## src/rtl/acc_dispatcher_queue.sv

```systemverilog
// Commit-gated dispatcher queue between the issue stage and one accelerator port.
// Entries are buffered speculatively and marked committed by trans_id. Committed
// entries leave in order from the head. A flush drops every uncommitted entry.
// Load/store counters track dispatched memory ops and can stall dispatch.
//
// Handshakes: each port transfers on a cycle where its valid and ready are both
// high at the rising clock edge. The issue side sees issue_ready_o computed from
// registered state only. The accelerator side sees acc_req_valid_o computed from
// registered state only, so valid never depends on acc_req_ready_i.
module acc_dispatcher_queue #(
  parameter int unsigned DEPTH      = 4,
  parameter int unsigned NR_COMMIT  = 2,
  parameter int unsigned CNT_W      = 3,
  parameter int unsigned XLEN       = 64,
  parameter int unsigned TRANS_ID_W = 3
) (
  input  logic                            clk_i,
  input  logic                            rst_i,
  input  logic                            flush_i,
  input  logic                            issue_valid_i,
  output logic                            issue_ready_o,
  input  logic [31:0]                     issue_insn_i,
  input  logic [XLEN-1:0]                 issue_rs1_i,
  input  logic [XLEN-1:0]                 issue_rs2_i,
  input  logic [TRANS_ID_W-1:0]           issue_trans_id_i,
  input  logic [1:0]                      issue_op_i,
  input  logic [NR_COMMIT-1:0]            commit_valid_i,
  input  logic [NR_COMMIT*TRANS_ID_W-1:0] commit_trans_id_i,
  input  logic                            no_st_pending_i,
  output logic                            acc_req_valid_o,
  input  logic                            acc_req_ready_i,
  output logic [31:0]                     acc_req_insn_o,
  output logic [XLEN-1:0]                 acc_req_rs1_o,
  output logic [XLEN-1:0]                 acc_req_rs2_o,
  output logic [TRANS_ID_W-1:0]           acc_req_trans_id_o,
  output logic                            acc_req_st_pend_o,
  input  logic                            acc_load_done_i,
  input  logic                            acc_store_done_i,
  output logic                            no_ld_pending_o,
  output logic                            no_st_pending_o,
  output logic                            cnt_err_o
);

  localparam int unsigned PTR_W = $clog2(DEPTH);
  localparam logic [CNT_W-1:0] CNT_MAX = '1;
  localparam logic [1:0] OP_LOAD  = 2'b01;
  localparam logic [1:0] OP_STORE = 2'b10;

  // Payload storage, written only on enqueue
  logic [31:0]           insn_q [DEPTH];
  logic [XLEN-1:0]       rs1_q  [DEPTH];
  logic [XLEN-1:0]       rs2_q  [DEPTH];
  logic [TRANS_ID_W-1:0] tid_q  [DEPTH];
  logic [1:0]            op_q   [DEPTH];

  // Control state
  logic [DEPTH-1:0] valid_q, valid_d;
  logic [DEPTH-1:0] cmt_q, cmt_d;
  logic [PTR_W-1:0] head_q, head_d;
  logic [PTR_W-1:0] tail_q, tail_d;
  logic [PTR_W:0]   kept;
  logic [CNT_W-1:0] ld_cnt_q, ld_cnt_d;
  logic [CNT_W-1:0] st_cnt_q, st_cnt_d;
  logic             cnt_err_q, cnt_err_d;

  logic head_is_load, head_is_store;
  logic pop, enq, enq_cmt;
  logic ld_inc, st_inc;
  logic queued_ld, queued_st;

  assign head_is_load  = (op_q[head_q] == OP_LOAD);
  assign head_is_store = (op_q[head_q] == OP_STORE);

  assign issue_ready_o   = ~&valid_q;
  assign acc_req_valid_o = valid_q[head_q] && cmt_q[head_q] &&
                           !(head_is_load  && (ld_cnt_q == CNT_MAX)) &&
                           !(head_is_store && (st_cnt_q == CNT_MAX));
  assign pop    = acc_req_valid_o && acc_req_ready_i;
  assign enq    = issue_valid_i && issue_ready_o && !flush_i;
  assign ld_inc = pop && head_is_load;
  assign st_inc = pop && head_is_store;

  assign acc_req_insn_o     = insn_q[head_q];
  assign acc_req_rs1_o      = rs1_q[head_q];
  assign acc_req_rs2_o      = rs2_q[head_q];
  assign acc_req_trans_id_o = tid_q[head_q];
  assign acc_req_st_pend_o  = !no_st_pending_i;
  assign cnt_err_o          = cnt_err_q;

  // Does any commit port name the id being enqueued this cycle
  always_comb begin
    enq_cmt = 1'b0;
    for (int p = 0; p < NR_COMMIT; p++) begin
      if (commit_valid_i[p] &&
          (commit_trans_id_i[p*TRANS_ID_W +: TRANS_ID_W] == issue_trans_id_i)) begin
        enq_cmt = 1'b1;
      end
    end
  end

  // Scan queued entries for outstanding loads and stores
  always_comb begin
    queued_ld = 1'b0;
    queued_st = 1'b0;
    for (int e = 0; e < DEPTH; e++) begin
      if (valid_q[e] && (op_q[e] == OP_LOAD))  queued_ld = 1'b1;
      if (valid_q[e] && (op_q[e] == OP_STORE)) queued_st = 1'b1;
    end
  end

  assign no_ld_pending_o = !queued_ld && (ld_cnt_q == '0);
  assign no_st_pending_o = !queued_st && (st_cnt_q == '0);

  // Next queue state: commits, then pop, then enqueue, then flush trimming
  always_comb begin
    valid_d = valid_q;
    cmt_d   = cmt_q;
    head_d  = head_q;
    tail_d  = tail_q;
    kept    = '0;
    for (int e = 0; e < DEPTH; e++) begin
      for (int p = 0; p < NR_COMMIT; p++) begin
        if (commit_valid_i[p] && valid_q[e] && !cmt_q[e] &&
            (tid_q[e] == commit_trans_id_i[p*TRANS_ID_W +: TRANS_ID_W])) begin
          cmt_d[e] = 1'b1;
        end
      end
    end
    if (pop) begin
      valid_d[head_q] = 1'b0;
      cmt_d[head_q]   = 1'b0;
      head_d          = head_q + PTR_W'(1);
    end
    if (enq) begin
      valid_d[tail_q] = 1'b1;
      cmt_d[tail_q]   = enq_cmt;
      tail_d          = tail_q + PTR_W'(1);
    end
    if (flush_i) begin
      // Committed entries are a prefix from head, so the new tail sits right after them
      valid_d = valid_d & cmt_d;
      cmt_d   = cmt_d & valid_d;
      for (int e = 0; e < DEPTH; e++) begin
        kept = kept + {{PTR_W{1'b0}}, valid_d[e]};
      end
      tail_d = head_d + kept[PTR_W-1:0];
    end
  end

  // Next counter state: dispatch increments, done decrements, done at zero is an error
  always_comb begin
    ld_cnt_d  = ld_cnt_q;
    st_cnt_d  = st_cnt_q;
    cnt_err_d = cnt_err_q;
    if (ld_inc && !acc_load_done_i) begin
      ld_cnt_d = ld_cnt_q + CNT_W'(1);
    end else if (!ld_inc && acc_load_done_i) begin
      if (ld_cnt_q == '0) cnt_err_d = 1'b1;
      else                ld_cnt_d  = ld_cnt_q - CNT_W'(1);
    end
    if (st_inc && !acc_store_done_i) begin
      st_cnt_d = st_cnt_q + CNT_W'(1);
    end else if (!st_inc && acc_store_done_i) begin
      if (st_cnt_q == '0) cnt_err_d = 1'b1;
      else                st_cnt_d  = st_cnt_q - CNT_W'(1);
    end
  end

  // Control and counter registers with synchronous reset
  always_ff @(posedge clk_i) begin
    if (rst_i) begin
      valid_q   <= '0;
      cmt_q     <= '0;
      head_q    <= '0;
      tail_q    <= '0;
      ld_cnt_q  <= '0;
      st_cnt_q  <= '0;
      cnt_err_q <= 1'b0;
    end else begin
      valid_q   <= valid_d;
      cmt_q     <= cmt_d;
      head_q    <= head_d;
      tail_q    <= tail_d;
      ld_cnt_q  <= ld_cnt_d;
      st_cnt_q  <= st_cnt_d;
      cnt_err_q <= cnt_err_d;
    end
  end

  // Payload write at tail; contents are qualified by valid_q so no reset is needed
  always_ff @(posedge clk_i) begin
    if (enq && !rst_i) begin
      insn_q[tail_q] <= issue_insn_i;
      rs1_q[tail_q]  <= issue_rs1_i;
      rs2_q[tail_q]  <= issue_rs2_i;
      tid_q[tail_q]  <= issue_trans_id_i;
      op_q[tail_q]   <= issue_op_i;
    end
  end

endmodule

```

## config.mk

```make
export PLATFORM = asap7
export DESIGN_NAME = acc_dispatcher_queue
export DESIGN_NICKNAME = d
export VERILOG_FILES = /design/src/rtl/acc_dispatcher_queue.sv
export SDC_FILE = /design/constraint.sdc
export NUM_CORES = 1
export LEC_CHECK = 0
export ABC_AREA = 1
export BUFFER_PORTS_ARGS = -buffer_cell BUFx2_ASAP7_75t_R
export CORE_MARGIN = 1.2
export CORE_UTILIZATION = 40
export CORNER = WC
export DETAILED_ROUTE_END_ITERATION = 7
export SKIP_LAST_GASP = 1
export SYNTH_ARGS = -nofsm -noshare
export SYNTH_HDL_FRONTEND = slang
export SYNTH_SLANG_ARGS = --single-unit
```

## constraint.sdc

```tcl
# times in ps, capacitances in fF
create_clock -name clk_i -period 1060 [get_ports clk_i]
set_clock_uncertainty 5 [all_clocks]
set_input_delay 53 -clock clk_i [delete_from_list [all_inputs] [get_ports clk_i]]
set_output_delay 53 -clock clk_i [all_outputs]
set_load 2 [all_outputs]
```

# Yosys cells after proc, flatten, opt, wreduce, memory -nomap -nowiden
# Memories as Yosys holds them, arrays and structs flattened. A register that Yosys moved wholly into a read port is not among the register bits.
# Index checks and enable logic that the tools add are counted.
# totals
mem_count,5
ff_bits,19
ram_bits,660
elab_cells,188
out_inout_bits,169
# memory_table
name,words,word_bits,rd,rd_ports_with_merged_regs,write_ports,line_no,text
rs1_q,4,64,1,1,1,51,logic [XLEN-1:0] rs1_q [DEPTH];
rs2_q,4,64,1,1,1,52,logic [XLEN-1:0] rs2_q [DEPTH];
insn_q,4,32,1,1,1,50,logic [31:0] insn_q [DEPTH];
tid_q,4,3,5,1,1,53,logic [TRANS_ID_W-1:0] tid_q [DEPTH];
op_q,4,2,5,1,1,54,logic [1:0] op_q [DEPTH];
# op_classes
bitwise,6
order_cmp,4
n_mux,55
eq_ne,24
n_addsub,10
reduce_logical,77
# ops
op,n
logical AND 1 bit,53
== test 3 bit,10
2-to-1 mux 1 bit,30
2-to-1 mux 4 bit,6
2-to-1 mux 3 bit,6
AND 4 bit,4
logical NOT 1 bit,16
2-to-1 mux 2 bit,8
"== test 2 x 1 -> 1 bit, second input constant",5
"== test 2 bit, second input constant",5
"adder 3 x 1 -> 3 bit, second input constant",2
"== test 3 bit, second input constant",2
logical NOT 3 bit,2
"< comparator 2 x 3 -> 1 bit, second input constant",2
nonzero test 2 bit,3
"subtractor 3 x 1 -> 3 bit, second input constant",2
adder 2 x 1 -> 2 bit,2
"adder 2 x 1 -> 2 bit, second input constant",2
binary-select mux 1 bit (select 2 bit),2
bitwise mux 4 bit,1
demux 1 bit (select 2 bit),2
"greater-or-equal comparator 2 x 1 -> 1 bit, second input constant",2
"inequality test 2 x 1 -> 1 bit, second input constant",2
NOT 4 bit,1
5 further kinds,6

# Longest topological paths before layout
# Gate-level depths: netlist (run 1).
# depth
word_depth,15
depth_mapped,19

# Least setup slack after synthesis (run 1)
# OpenSTA, ideal clock, no wires.
# synth_path
kind,reg2reg
start,reg head_q[0]
end,reg tail_q[1]
period_less_slack_ps,741.1
path_slack_ps,318.9
setup_time_ps,30.0
arrival_ps,706.1
required_ps,1025.0
stages_incl_launch_ff,20
n_path_buf,1
cell_sequence,DFFHQNx1 > BUFx12f > NOR2x1 > INVx1 > AOI21x1 > NOR2x2 > NAND2x2 > OAI21x1 > NOR2x2 > AND3x1 > NOR2x1 > NOR2x1 > OR2x2 > FAx1 > FAx1 > XOR2x2 > INVx1 > NOR3x1 > OAI21x1 > AOI21x1
# synth_via
elab_chain_len,15
# synth_lines
element,line_no,text
from (decl),59,"logic [PTR_W-1:0] head_q, head_d;"
from (signal assigned),174,head_q <= '0;
from (signal assigned),182,head_q <= head_d;
binary-select mux 1 bit (select 2 bit),75,assign acc_req_valid_o = valid_q[head_q] && cmt_q[head_q] &&
2-to-1 mux 1 bit (implied by the code),75,
logical AND 1 bit * (2 in series),75,
logical AND 1 bit *,76,!(head_is_load && (ld_cnt_q == CNT_MAX)) &&
via acc_req_valid_o,30,"output logic acc_req_valid_o,"
logical AND 1 bit *,78,assign pop = acc_req_valid_o && acc_req_ready_i;
2-to-1 mux 4 bit,129,if (pop) begin
OR 4 bit (no line) or bitwise mux 4 bit (tied branches),-,
2-to-1 mux 4 bit,134,if (enq) begin
AND 4 bit,141,valid_d = valid_d & cmt_d;
adder 1 x 1 -> 2 bit,144,"kept = kept + {{PTR_W{1'b0}}, valid_d[e]};"
adder 2 x 1 -> 2 bit (2 in series),144,
adder 2 bit *,146,tail_d = head_d + kept[PTR_W-1:0];
2-to-1 mux 2 bit *,139,if (flush_i) begin
to (signal assigned),183,tail_q <= tail_d;
to (decl),60,"logic [PTR_W-1:0] tail_q, tail_d;"
# The timed path passes the listed nets; every way through them passes the cells marked *. The select of a mux whose other input is x is not followed.
# A chain may end at the register's enable or synchronous reset.

==> results of run 1 <==
-- synth_stat cells (3+ instances only) --
cell	instances
AO21x1	675
AOI211x1	4
OR2x2	3
BUFx4f	11
DFFHQNx1	679
NAND2x1	21
AO221x1	163
OR3x1	16
BUFx3	36
BUFx2	156
AND2x2	11
INVx1	859
BUFx6f	21
NOR2x2	6
NOR2x1	707
OR4x1	3
NAND2x2	9
OAI21x1	24
XOR2x2	12
AO22x1	165
XNOR2x2	10
AOI21x1	18
AND3x1	9
OA21x2	3
BUFx12f	3
OR5x1	3
AND2x4	3
-- state kept, by name, summed over array words and instances, names as in the netlist --
| signal | cells |
|---|---|
| rs1_q | 256 |
| rs2_q | 256 |
| insn_q | 128 |
| tid_q | 12 |
| op_q | 8 |
| cmt_q | 4 |
| valid_q | 4 |
| ld_cnt_q | 3 |
| st_cnt_q | 3 |
| head_q | 2 |
| tail_q | 2 |
| cnt_err_o | 1 |
-- power groups by stage --
stage               registers [mW]  logic [mW]  clock network (mW)
floorplan                    0.831       0.242                   0
global placement             0.833       0.312                   0
detailed placement           0.834       0.312                   0
CTS                          0.814       0.324               0.474
global route                 0.818       0.342               0.491
finish                       0.813       0.321               0.467
-- cells in the final DEF, fill, tap and decap left out, types with 4 or more instances in the layout --
| cell | count |
|---|---|
| AOI211x1 | 4 |
| AND3x1 | 9 |
| NOR2x2 | 6 |
| OAI21x1 | 24 |
| BUFx16f | 36 |
| BUFx2 | 570 |
| XNOR2x2 | 10 |
| AO22x1 | 165 |
| INVx1 | 859 |
| BUFx5 | 14 |
| BUFx6f | 7 |
| OR3x1 | 16 |
| AO21x1 | 675 |
| BUFx4f | 6 |
| XOR2x2 | 12 |
| NAND2x2 | 9 |
| AOI21x1 | 18 |
| AND2x2 | 11 |
| BUFx10 | 8 |
| BUFx8 | 5 |
| AO221x1 | 163 |
| NAND2x1 | 21 |
| NOR2x1 | 707 |
| DFFHQNx1 | 679 |
-- through the flow --
step,utilization,area [um2],worst slack (ps),power [mW],hold WS [ps]
floorplan,-,441.3,318.9,1.073,84.72
global placement,0.4220,460.9,196.4,1.145,90.46
detailed placement,0.4220,460.9,193.4,1.146,90.53
CTS,0.4503,491.8,174.9,1.612,0.3873
global route,0.4505,492.0,132.2,1.652,0.3508
finish,0.4505,492.0,170.5,1.601,8.901
-- worst paths after layout --
path | startpoint | to | slack, ps | depth (start not counted)
setup / recovery | head_q[0]$_SDFF_PP0_ | acc_req_rs1_o[52] | 170 | 6
hold / removal | issue_rs2_i[24] | rs2_q[1][24]$_DFFE_PP_ | 9 | 5
setup reg to reg | head_q[0]$_SDFF_PP0_ | tail_q[1]$_SDFFE_PP0P_ | 195 | 18
hold reg to reg | rs2_q[2][24]$_DFFE_PP_ | rs2_q[2][24]$_DFFE_PP_ | 91 | 2
-- per-layer routing --
layer | vias up | global-route usage | part of all wire
M1 | 12270 | - | -
M2 | 16090 | 0.2164 | 0.45
M3 | 1232 | 0.1617 | 0.44
M4 | 246 | 0.02210 | 0.081
M5 | 0 | 0.01921 | 0.031
M6 | 0 | 0 | 0
M7 | - | 0 | 0
-- cells by family (layout without fill, tap and decap cells) --
kind of cell	count (synthesis)	count (layout)	share of synthesized area
XOR/XNOR	22	22	0.007996
AND/OR/NAND/NOR	797	797	0.1612
adder cells (fa/ha/maj)	2	2	0.0009252
AO/OA/AOI/OAI	1054	1054	0.2508
flip-flops	679	679	0.4487
buffers and inverters	1089	1522	0.1304
-- worst max-delay path, delay by kind of cell, from the launching register on --
family                 cells  cell delay, ps
and+or+nand+nor            1             115
DFF                        1             151
buffers and inverters      3             264
AOI/OAI and AO/OA          2             118
-- final cells by class --
| type | count | area, um2 | share of cell area |
|---|---|---|---|
| Inverter | 862 | 37.88 | 0.07698 |
| Sequential cell | 679 | 198.0 | 0.4024 |
| Multi-Input combinational cell | 1875 | 185.7 | 0.3775 |
| Timing Repair Buffer | 587 | 43.94 | 0.08931 |
| Clock buffer | 63 | 16.07 | 0.03265 |
| Tap cell | 306 | 8.923 | 0.01813 |
| Clock inverter | 10 | 1.502 | 0.003052 |
==> flow_summary_export.csv, run 1 <==
group,metric,value,unit
run_status,outcome,"finished, final reports clean",
yosys,synth_top_area_share,0.4487,
cts,cts_buffers,40,
pwr,share_seq_of_total_power,0.508,
yosys,syn-num-nets,3826,
detailed_routing,post_drt_wl_per_cell,2.108,um
cts,hold_buffers,182,
detailed_routing,ant_nets,0,
critical_path,cp.required,1002,ps
pwr,vdd_drop_max,1.514,mV
global_route,grt_use_total,0.08567,
sta,fin_setup_tns,0,ps
sta,max_slew_margin,0.03883,
cts,htreeDepth,2,
sta,finalSetupViolations,0,
sta,worst_slew_pin_slew,307.6,ps
pwr,powerDensity,3254,nW/um2
floorplan,coreArea,1092,um2
global_route,grt_pass1_wl,14170,um
sta,post-route-period-util,0.8392,
finish,diodes,0,
pwr,p_comb_frac,0.200,
sta,min_period,889.5,ps
critical_path,endpoint_kind,"output pin",
yosys,yosys.area.top_type,"DFFHQNx1",
global_route,grt_pass1_vias,26790,
yosys,ys_types,36,
floorplan,die_w,35.61,um
critical_path,path_max_fanout,76,
floorplan,dieHeight,35.61,um
pwr,pwr-share-clk,0.292,
cts,path_clk_slew,27,ps
cts,cts_sinks,679,
yosys,synth_cells,3643,
finish,nFillCells,5691,
critical_path,worstSetupPathType,"reg2out",
critical_path,worstSetupStartpointType,"flop",
detailed_routing,dr.pass1.iters,4,
critical_path,crit_top_cell,"BUFx2",
placement,routabilityCongestion,0.5515,
yosys,synth_area_leaders,"DFFHQNx1, NOR2x1, AO21x1, INVx1, AO221x1",
critical_path,cp.arrival,832,ps
cts,cts_tree,"done",
pwr,switching_power,0.4048,mW
critical_path,slowest_stage,"DFFHQNx1",
yosys,ys_ff_latch,679,
finish,drive_gt1_frac,0.1766,
placement,hpwlAfterDp,5943,um
sta,slew_viol_final,0,
pwr,swShare,0.2528,
min_path,min_path_type,"in2reg",
critical_path,cp_cell_sequence,"BUFx2 -> NOR2x1 -> BUFx5 -> AO22x1 -> AO221x1 -> BUFx2",
detailed_routing,vias_per_cell,6.809,
sta,rsz0062_at_grt,"false",
floorplan,ios,350,
detailed_routing,wl,9236,um
floorplan,core.rowCount,122,
floorplan,dieArea,1268,um2
finish,post_layout_nonfiller_instances,4382,
pwr,p_int,1.191,mW
detailed_routing,dr.first_iter.drc_count,906,
detailed_routing,m2_length,4153,um
cts,postCtsSetupRepairBufs,0,
placement,placed_cells,4123,
cts,worstSkewPairLatency,143,ps
flow_run,max-cap-violations,0,
yosys,ys_warn_count,1,
detailed_routing,wl_m3,4046,um
yosys,synthArstFlopShare,0,
cts,root_buffer,"BUFx8",
detailed_routing,drc,0,
finish,area_growth,11.51,%
yosys,synth_area,441.3,um2
yosys,ys.flop_type,"DFFHQNx1",
yosys,syn_area_per_cell,0.1211,um2
yosys,synth_seq_area_share,0.4487,
finish,nets,4228,
critical_path,cp_slowest_stage_delay,151,ps
cts,cts_resized,0,
global_route,grt_max_degree,80,
global_route,grt_overflow,0,
placement,port_buffers,349,
cts,clockBufferDepth,3,
sta,max_freq,1124,MHz
floorplan,start_util,0.4040,
detailed_routing,m4WireLength,752,um
pwr,p_leak,5838,nW
sta,hold_violations,0,
detailed_routing,dr_total_vias,29840,
(Power assumes the default switching activity.)
==> run 2: changes to the inputs <==
--- a/config.mk
+++ b/config.mk
@@ -5,7 +5,7 @@
 export SDC_FILE = /design/constraint.sdc
 export NUM_CORES = 1
 export LEC_CHECK = 0
-export ABC_AREA = 1
+export ABC_AREA = 0
 export BUFFER_PORTS_ARGS = -buffer_cell BUFx2_ASAP7_75t_R
 export CORE_MARGIN = 1.2
 export CORE_UTILIZATION = 40
==> constraint.sdc (replaced) <==
# times in ps, capacitances in fF
create_clock -name clk_i -period 932 [get_ports clk_i]
set_clock_uncertainty 5 [all_clocks]
set_input_delay 46.6 -clock clk_i [delete_from_list [all_inputs] [get_ports clk_i]]
set_output_delay 46.6 -clock clk_i [all_outputs]
set_load 2 [all_outputs]
==> run 2 against run 1 <==
Net effect: wire length increased by 7.0%; count of clock-buffer cells in the layout up 1; flip-flop and latch count did not move; die area up 1.5%; non-clock buffer count rose by 483; critical endpoint is now tail_q[1]$_SDFFE_PP0P_; synthesized cell count is 4.7% lower; via count grew 6.9%; largest cell class is now multi-input combinational cells; critical path type is now reg2reg.
==> flow_summary_export.csv, run 2 <==
group,metric,value,unit
yosys,syn-num-nets,3653,
pwr,vdd_drop_max,1.947,mV
critical_path,crit_top_cell,"XNOR2x2",
critical_path,worstSetupStartpointType,"flop",
finish,mostFrequentLayoutCell,"BUFx2",
placement,port_buffers,349,
yosys,ys.flop_type,"DFFHQNx1",
cts,root_buffer,"BUFx8",
finish,area_growth,18.66,%
floorplan,core.rowCount,123,
detailed_routing,dr.first_iter.drc_count,669,
sta,max_freq,1133,MHz
placement,hpwlAfterDp,5908,um
finish,top_regs,"rs1_q: 256 flops, rs2_q: 256 flops, insn_q: 128 flops",
critical_path,cp_cell_sequence,"BUFx6f -> NAND2x1 -> OA211x2 -> OA221x2 -> AOI221x1 -> BUFx2 -> AO31x2 -> OAI21x1 -> NAND2x1 -> FAx1 -> FAx1 -> XNOR2x2 -> XNOR2x2 -> XNOR2x2 -> OA21x2",
yosys,synthArstFlopShare,0,
floorplan,start_util,0.4039,
finish,layout_common_cells,"BUFx2, AO21x1, DFFHQNx1",
detailed_routing,dr.pass1.iters,4,
critical_path,path_max_fanout,7,
sta,finalSetupViolations,0,
yosys,synth_most_common_cell,"AO21x1",
detailed_routing,post_drt_wl_per_cell,2.124,um
min_path,min_path_type,"in2reg",
floorplan,die_w,35.88,um
yosys,yosys-top-cells-count,"AO21x1, DFFHQNx1, NOR2x1",
floorplan,coreArea,1110,um2
flow_run,max-cap-violations,0,
global_route,grt_pass1_vias,29710,
sta,post-route-period-util,0.9466,
yosys,synth_cells,3470,
global_route,grt_max_degree,116,
detailed_routing,wl,9881,um
cts,htreeDepth,2,
finish,postLayoutCoreUtil,0.4793,
detailed_routing,ant_nets,0,
yosys,ys_warn_count,1,
yosys,yosys.area.top_type,"DFFHQNx1",
cts,cts_sinks,679,
critical_path,critPathTopFamily,"compound AO/OA/AOI/OAI gates",
detailed_routing,dr_total_vias,31910,
sta,slew_viol_final,0,
floorplan,dieArea,1287,um2
detailed_routing,vias_per_cell,6.859,
yosys,synth_top_area_share,0.4416,
critical_path,cp_slowest_stage_delay,104,ps
floorplan,ios,350,
critical_path,endpoint_kind,"flop",
cts,cts_buffers,41,
global_route,grt_pass1_wl,15330,um
placement,routabilityCongestion,0.5354,
critical_path,slowest_stage,"DFFHQNx3",
yosys,ys_types,43,
sta,max_slew_margin,0.1896,
yosys,synth_seq_area_share,0.4416,
pwr,powerDensity,4054,nW/um2
sta,min_period,882.3,ps
yosys,synth_area_leaders,"DFFHQNx1, AO21x1, NOR2x1, OAI21x1, OA211x2",
pwr,finalPower,2.157,mW
yosys,synth_area,448.4,um2
critical_path,cp.arrival,1005,ps
finish,drive_gt1_frac,0.3603,
detailed_routing,drc,0,
cts,cts_tree,"done",
pwr,p_leak,6325,nW
global_route,grt_use_total,0.09070,
critical_path,cp.required,1054,ps
critical_path,critical_path_buf_inv_count,2,
finish,nFillCells,5818,
cts,path_clk_slew,24,ps
sta,worst_slew_pin_slew,259.3,ps
yosys,ys_ff_latch,679,
critical_path,worstSetupPathType,"reg2reg",
floorplan,dieHeight,35.88,um
finish,nets,4495,
global_route,grt_overflow,0,
cts,worstSkewPairLatency,142,ps
sta,fin_setup_tns,0,ps
cts,clockBufferDepth,3,
finish,diodes,0,
yosys,syn_area_per_cell,0.1292,um2
sta,rsz0062_at_grt,"false",
sta,hold_violations,0,
run_status,outcome,"finished, final reports clean",
==> run 2: changes by cell type in the layout (fill, tap and decap cells not counted), sizes merged, moves of 13 or more <==
cell | previous run | this run
NOR2 | 713 | 672
OAI21 | 24 | 174
OR2 | 3 | 168
NAND2 | 30 | 173
AO21 | 675 | 833
OA211 | 0 | 169
AO221 | 163 | 1
BUF | 650 | 1134
AOI21 | 18 | 5
INV | 870 | 201
AO22 | 165 | 2
==> run 2: repair_timing <==
action,in CTS,in global routing
endpoints found under the setup margin,28,29
pin swaps,0,1
setup buffers,0,2
endpoints found under the hold margin,675,0
resized for setup,1,1
hold buffers,672,0
==> run 2: stage by stage <==
| stage | worst slack (ps) | cells | hold slack [ps] | cell area [um2] |
|---|---|---|---|---|
| 2_1_floorplan | 104.1 | 3470 | 54.32 | 448.4 |
| 3_3_place_gp | 47.57 | 3903 | 86.95 | 465.7 |
| 3_5_place_dp | 42.88 | 3903 | 87.13 | 465.7 |
| 4_1_cts | 2.284 | 4650 | 3.106 | 531.7 |
| 5_1_grt | 20.00 | 4652 | 1.759 | 532.0 |
| 6_report | 49.73 | 4652 | 16.01 | 532.0 |
==> run 2: worst reg2reg max path, stage delays in order, from the launching register on <==
cell      delay [ps]
DFFHQNx3         104
BUFx6f            40
NAND2x1           15
OA211x2           70
OA221x2           63
AOI221x1          54
BUFx2             65
AO31x2            45
OAI21x1           23
NAND2x1           30
FAx1             101
FAx1              53
XNOR2x2           67
XNOR2x2           44
XNOR2x2           53
OA21x2            36
==> run 2: worst paths after layout <==
| path | start | endpoint | slack (ps) | cells past startpoint |
|---|---|---|---|---|
| setup / recovery | head_q[1]$_SDFF_PP0_ | tail_q[1]$_SDFFE_PP0P_ | 50 | 15 |
| setup reg to reg | head_q[1]$_SDFF_PP0_ | tail_q[1]$_SDFFE_PP0P_ | 50 | 15 |
| hold reg to reg | cnt_err_o$_SDFF_PP0_ | cnt_err_o$_SDFF_PP0_ | 97 | 2 |
| hold / removal | issue_insn_i[16] | insn_q[2][16]$_DFFE_PP_ | 16 | 5 |
==> run 2: cell families after synthesis <==
family                   Yosys count  synth area share
XOR/XNOR                          37           0.01327
flip-flops                       679            0.4416
AND/OR/NAND/NOR                 1075            0.2117
buffers and inverters            462           0.06819
AO/OA/AOI/OAI                   1215            0.2643
adder cells (fa/ha/maj)            2         0.0009105
==> run 2: layer usage <==
layer	vias to the layer above	routed length (um)	share of wire	global-route usage
M3	1260	4532	0.46	0.1779
M2	17250	4301	0.44	0.2247
M7	-	0	0	0
M1	13150	-	-	-
M5	2	258	0.026	0.01505
M4	252	787	0.080	0.02424
M6	0	0	0	0
==> run 2: area by class of cell <==
type / count / area, um2 / area share
inverters: 191 / 8.471 / 0.01592
multi-input cells: 2329 / 219.8 / 0.4131
repair buffers: 1070 / 79.72 / 0.1498
clock inverters: 11 / 1.239 / 0.002329
clock buffers: 64 / 15.78 / 0.02965
well taps: 308 / 8.981 / 0.01688
flip-flops and latches: 679 / 198.1 / 0.3723
==> run 2: report_power, final <==
part           switching [mW]  internal [mW]  total [mW]  leakage (nW)
Sequential              0.124          0.958        1.08          2160
Combinational           0.205          0.342       0.551          3820
Clock                   0.243          0.278       0.522           350
==> run 3: changes to the inputs <==
--- a/config.mk
+++ b/config.mk
@@ -11,6 +11,8 @@
 export CORE_UTILIZATION = 40
 export CORNER = WC
 export DETAILED_ROUTE_END_ITERATION = 7
+export MAX_ROUTING_LAYER = M5
+export PLACE_DENSITY_LB_ADDON = 0.2
 export SKIP_LAST_GASP = 1
 export SYNTH_ARGS = -nofsm -noshare
 export SYNTH_HDL_FRONTEND = slang
==> run 3 against run 2 <==
Net effect: cell count hardly changed; flip-flop and latch count stayed put; critical path type unchanged; register-to-register slack better by 11 ps; largest cell class unchanged; wire length is 0.10% lower; combinational power hardly changed; global-route usage is 2.8 points higher; critical endpoint unchanged; critical path depth is 2 lower; non-clock buffer count is 2 higher; sequential share of layout area hardly changed; sequential power hardly changed.
==> flow_summary_export.csv, run 3 (synthesis results as in run 2) <==
group,metric,value,unit
min_path,min_path_type,"in2reg",
critical_path,path_max_fanout,12,
pwr,p_int,1.576,mW
critical_path,cp.arrival,992,ps
placement,routabilityCongestion,0.5872,
placement,port_buffers,349,
critical_path,worstSetupPathType,"reg2reg",
pwr,vdd_drop_max,2.309,mV
critical_path,endpoint_kind,"flop",
critical_path,crit_top_cell,"XNOR2x2",
sta,post-route-period-util,0.9346,
global_route,grt_pass1_wl,15340,um
critical_path,cp.required,1053,ps
cts,postCtsSetupRepairBufs,0,
detailed_routing,dr.pass1.iters,4,
cts,clockBufferDepth,3,
critical_path,cp_cell_sequence,"AND2x2 -> AO21x1 -> OA221x2 -> AOI221x1 -> AND4x2 -> OAI22x1 -> NAND2x1 -> FAx1 -> FAx1 -> XNOR2x2 -> XNOR2x2 -> XNOR2x2 -> OA21x2",
placement,hpwlAfterDp,6022,um
detailed_routing,ant_nets,0,
cts,cts_buffers,41,
global_route,grtUsagem3,0.1839,
finish,top_regs,"rs1_q: 256 flops, rs2_q: 256 flops, insn_q: 128 flops",
cts,cts_sinks,679,
floorplan,dieHeight,35.88,um
pwr,p_leak,6356,nW
sta,max_slew_margin,0.04856,
floorplan,dieArea,1287,um2
sta,min_period,871.0,ps
sta,worst_slew_pin_slew,304.5,ps
sta,max_freq,1148,MHz
sta,finalSetupViolations,0,
finish,register_area,198.1,um2
global_route,grt_use_total,0.1183,
cts,cts_resized,0,
finish,drive_gt1_frac,0.3598,
detailed_routing,vias_per_cell,6.820,
detailed_routing,post_drt_wl_per_cell,2.123,um
finish,mostFrequentLayoutCell,"BUFx2",
flow_run,max-cap-violations,0,
cts,path_clk_slew,21,ps
cts,root_buffer,"BUFx8",
finish,layout_common_cells,"BUFx2, AO21x1, DFFHQNx1",
floorplan,core.rowCount,123,
floorplan,coreArea,1110,um2
pwr,finalPower,2.149,mW
global_route,top_usage_layer,"M2",
finish,diodes,0,
finish,area_growth,18.62,%
floorplan,die_w,35.88,um
floorplan,start_util,0.4039,
global_route,use_m4,0.02484,
critical_path,cp_slowest_stage_delay,143,ps
global_route,grt_use_m2,0.2157,
finish,multiInputGateArea,219.8,um2
detailed_routing,dr_total_vias,31710,
global_route,grt_overflow,0,
pwr,p_comb_frac,0.256,
detailed_routing,drc,0,
cts,htreeDepth,2,
global_route,grt_pass1_vias,29730,
sta,slew_viol_final,0,
pwr,switching_power,0.5667,mW
finish,nFillCells,5875,
placement,placed_cells,3916,
pwr,swShare,0.2637,
floorplan,ios,350,
critical_path,r2r_slack,61,ps
cts,hold_buffers,663,
sta,hold_violations,0,
sta,fin_setup_tns,0,ps
pwr,share_seq_of_total_power,0.504,
critical_path,worstSetupStartpointType,"flop",
finish,post_layout_nonfiller_instances,4649,
pwr,pwr-share-clk,0.239,
detailed_routing,wl,9871,um
pwr,powerDensity,4040,nW/um2
sta,rsz0062_at_grt,"false",
run_status,outcome,"finished, final reports clean",
cts,worstSkewPairLatency,139,ps
global_route,grt_max_degree,102,
cts,cts_tree,"done",
finish,nets,4497,
detailed_routing,dr.first_iter.drc_count,622,
critical_path,slowest_stage,"DFFHQNx3",
-- run 3: per-stage QoR --
step / instance area [um2] / setup slack (ps) / hold slack [ps] / utilization
6_report: 531.8 / 60.96 / 10.83 / 0.4791
5_1_grt: 531.8 / 26.19 / 1.288 / 0.4791
4_1_cts: 531.8 / 62.82 / 0.09842 / 0.4791
3_5_place_dp: 467.2 / 76.46 / 86.83 / 0.4209
3_3_place_gp: 467.2 / 68.97 / 87.23 / 0.4209
2_1_floorplan: 448.4 / 104.1 / 54.32 / -
-- run 3: path summary, 6_finish.rpt --
path / cells past startpoint / from / to
min reg2reg: 2 / rs1_q[2][38]$_DFFE_PP_ / rs1_q[2][38]$_DFFE_PP_
max reg2reg: 13 / head_q[1]$_SDFF_PP0_ / tail_q[1]$_SDFFE_PP0P_
max: 13 / head_q[1]$_SDFF_PP0_ / tail_q[1]$_SDFFE_PP0P_
min: 5 / acc_load_done_i / ld_cnt_q[1]$_SDFFE_PP0P_
-- run 3: cell type report --
cell class              count  area share
flip-flops and latches    679      0.3724
clock inverters             5   0.0008772
clock buffers              65     0.02983
well taps                 308     0.01689
multi-input cells        2329      0.4132
inverters                 191     0.01593
repair buffers           1072      0.1509
-- run 3: routing by layer --
layer	part of all wire	routed length [um]
M6	0	0
M2	0.43	4196
M4	0.073	719
M3	0.47	4651
M7	0	0
M5	0.031	305
-- run 3: critical path, delay by kind of cell (launching register included) --
| family | cells | cell delay, ps |
|---|---|---|
| AO/OA/AOI/OAI | 5 | 222 |
| XOR/XNOR | 3 | 163 |
| adder cells (fa/ha/maj) | 2 | 153 |
| flip-flops | 1 | 143 |
| AND/OR/NAND/NOR | 3 | 168 |
-- run 3: power groups by stage --
stage	registers, mW	logic [mW]	clock network, mW
detailed placement	1.10	0.479	0
CTS	1.08	0.552	0.524
global placement	1.10	0.477	0
floorplan	1.09	0.391	0
finish	1.08	0.551	0.514
global route	1.09	0.583	0.543
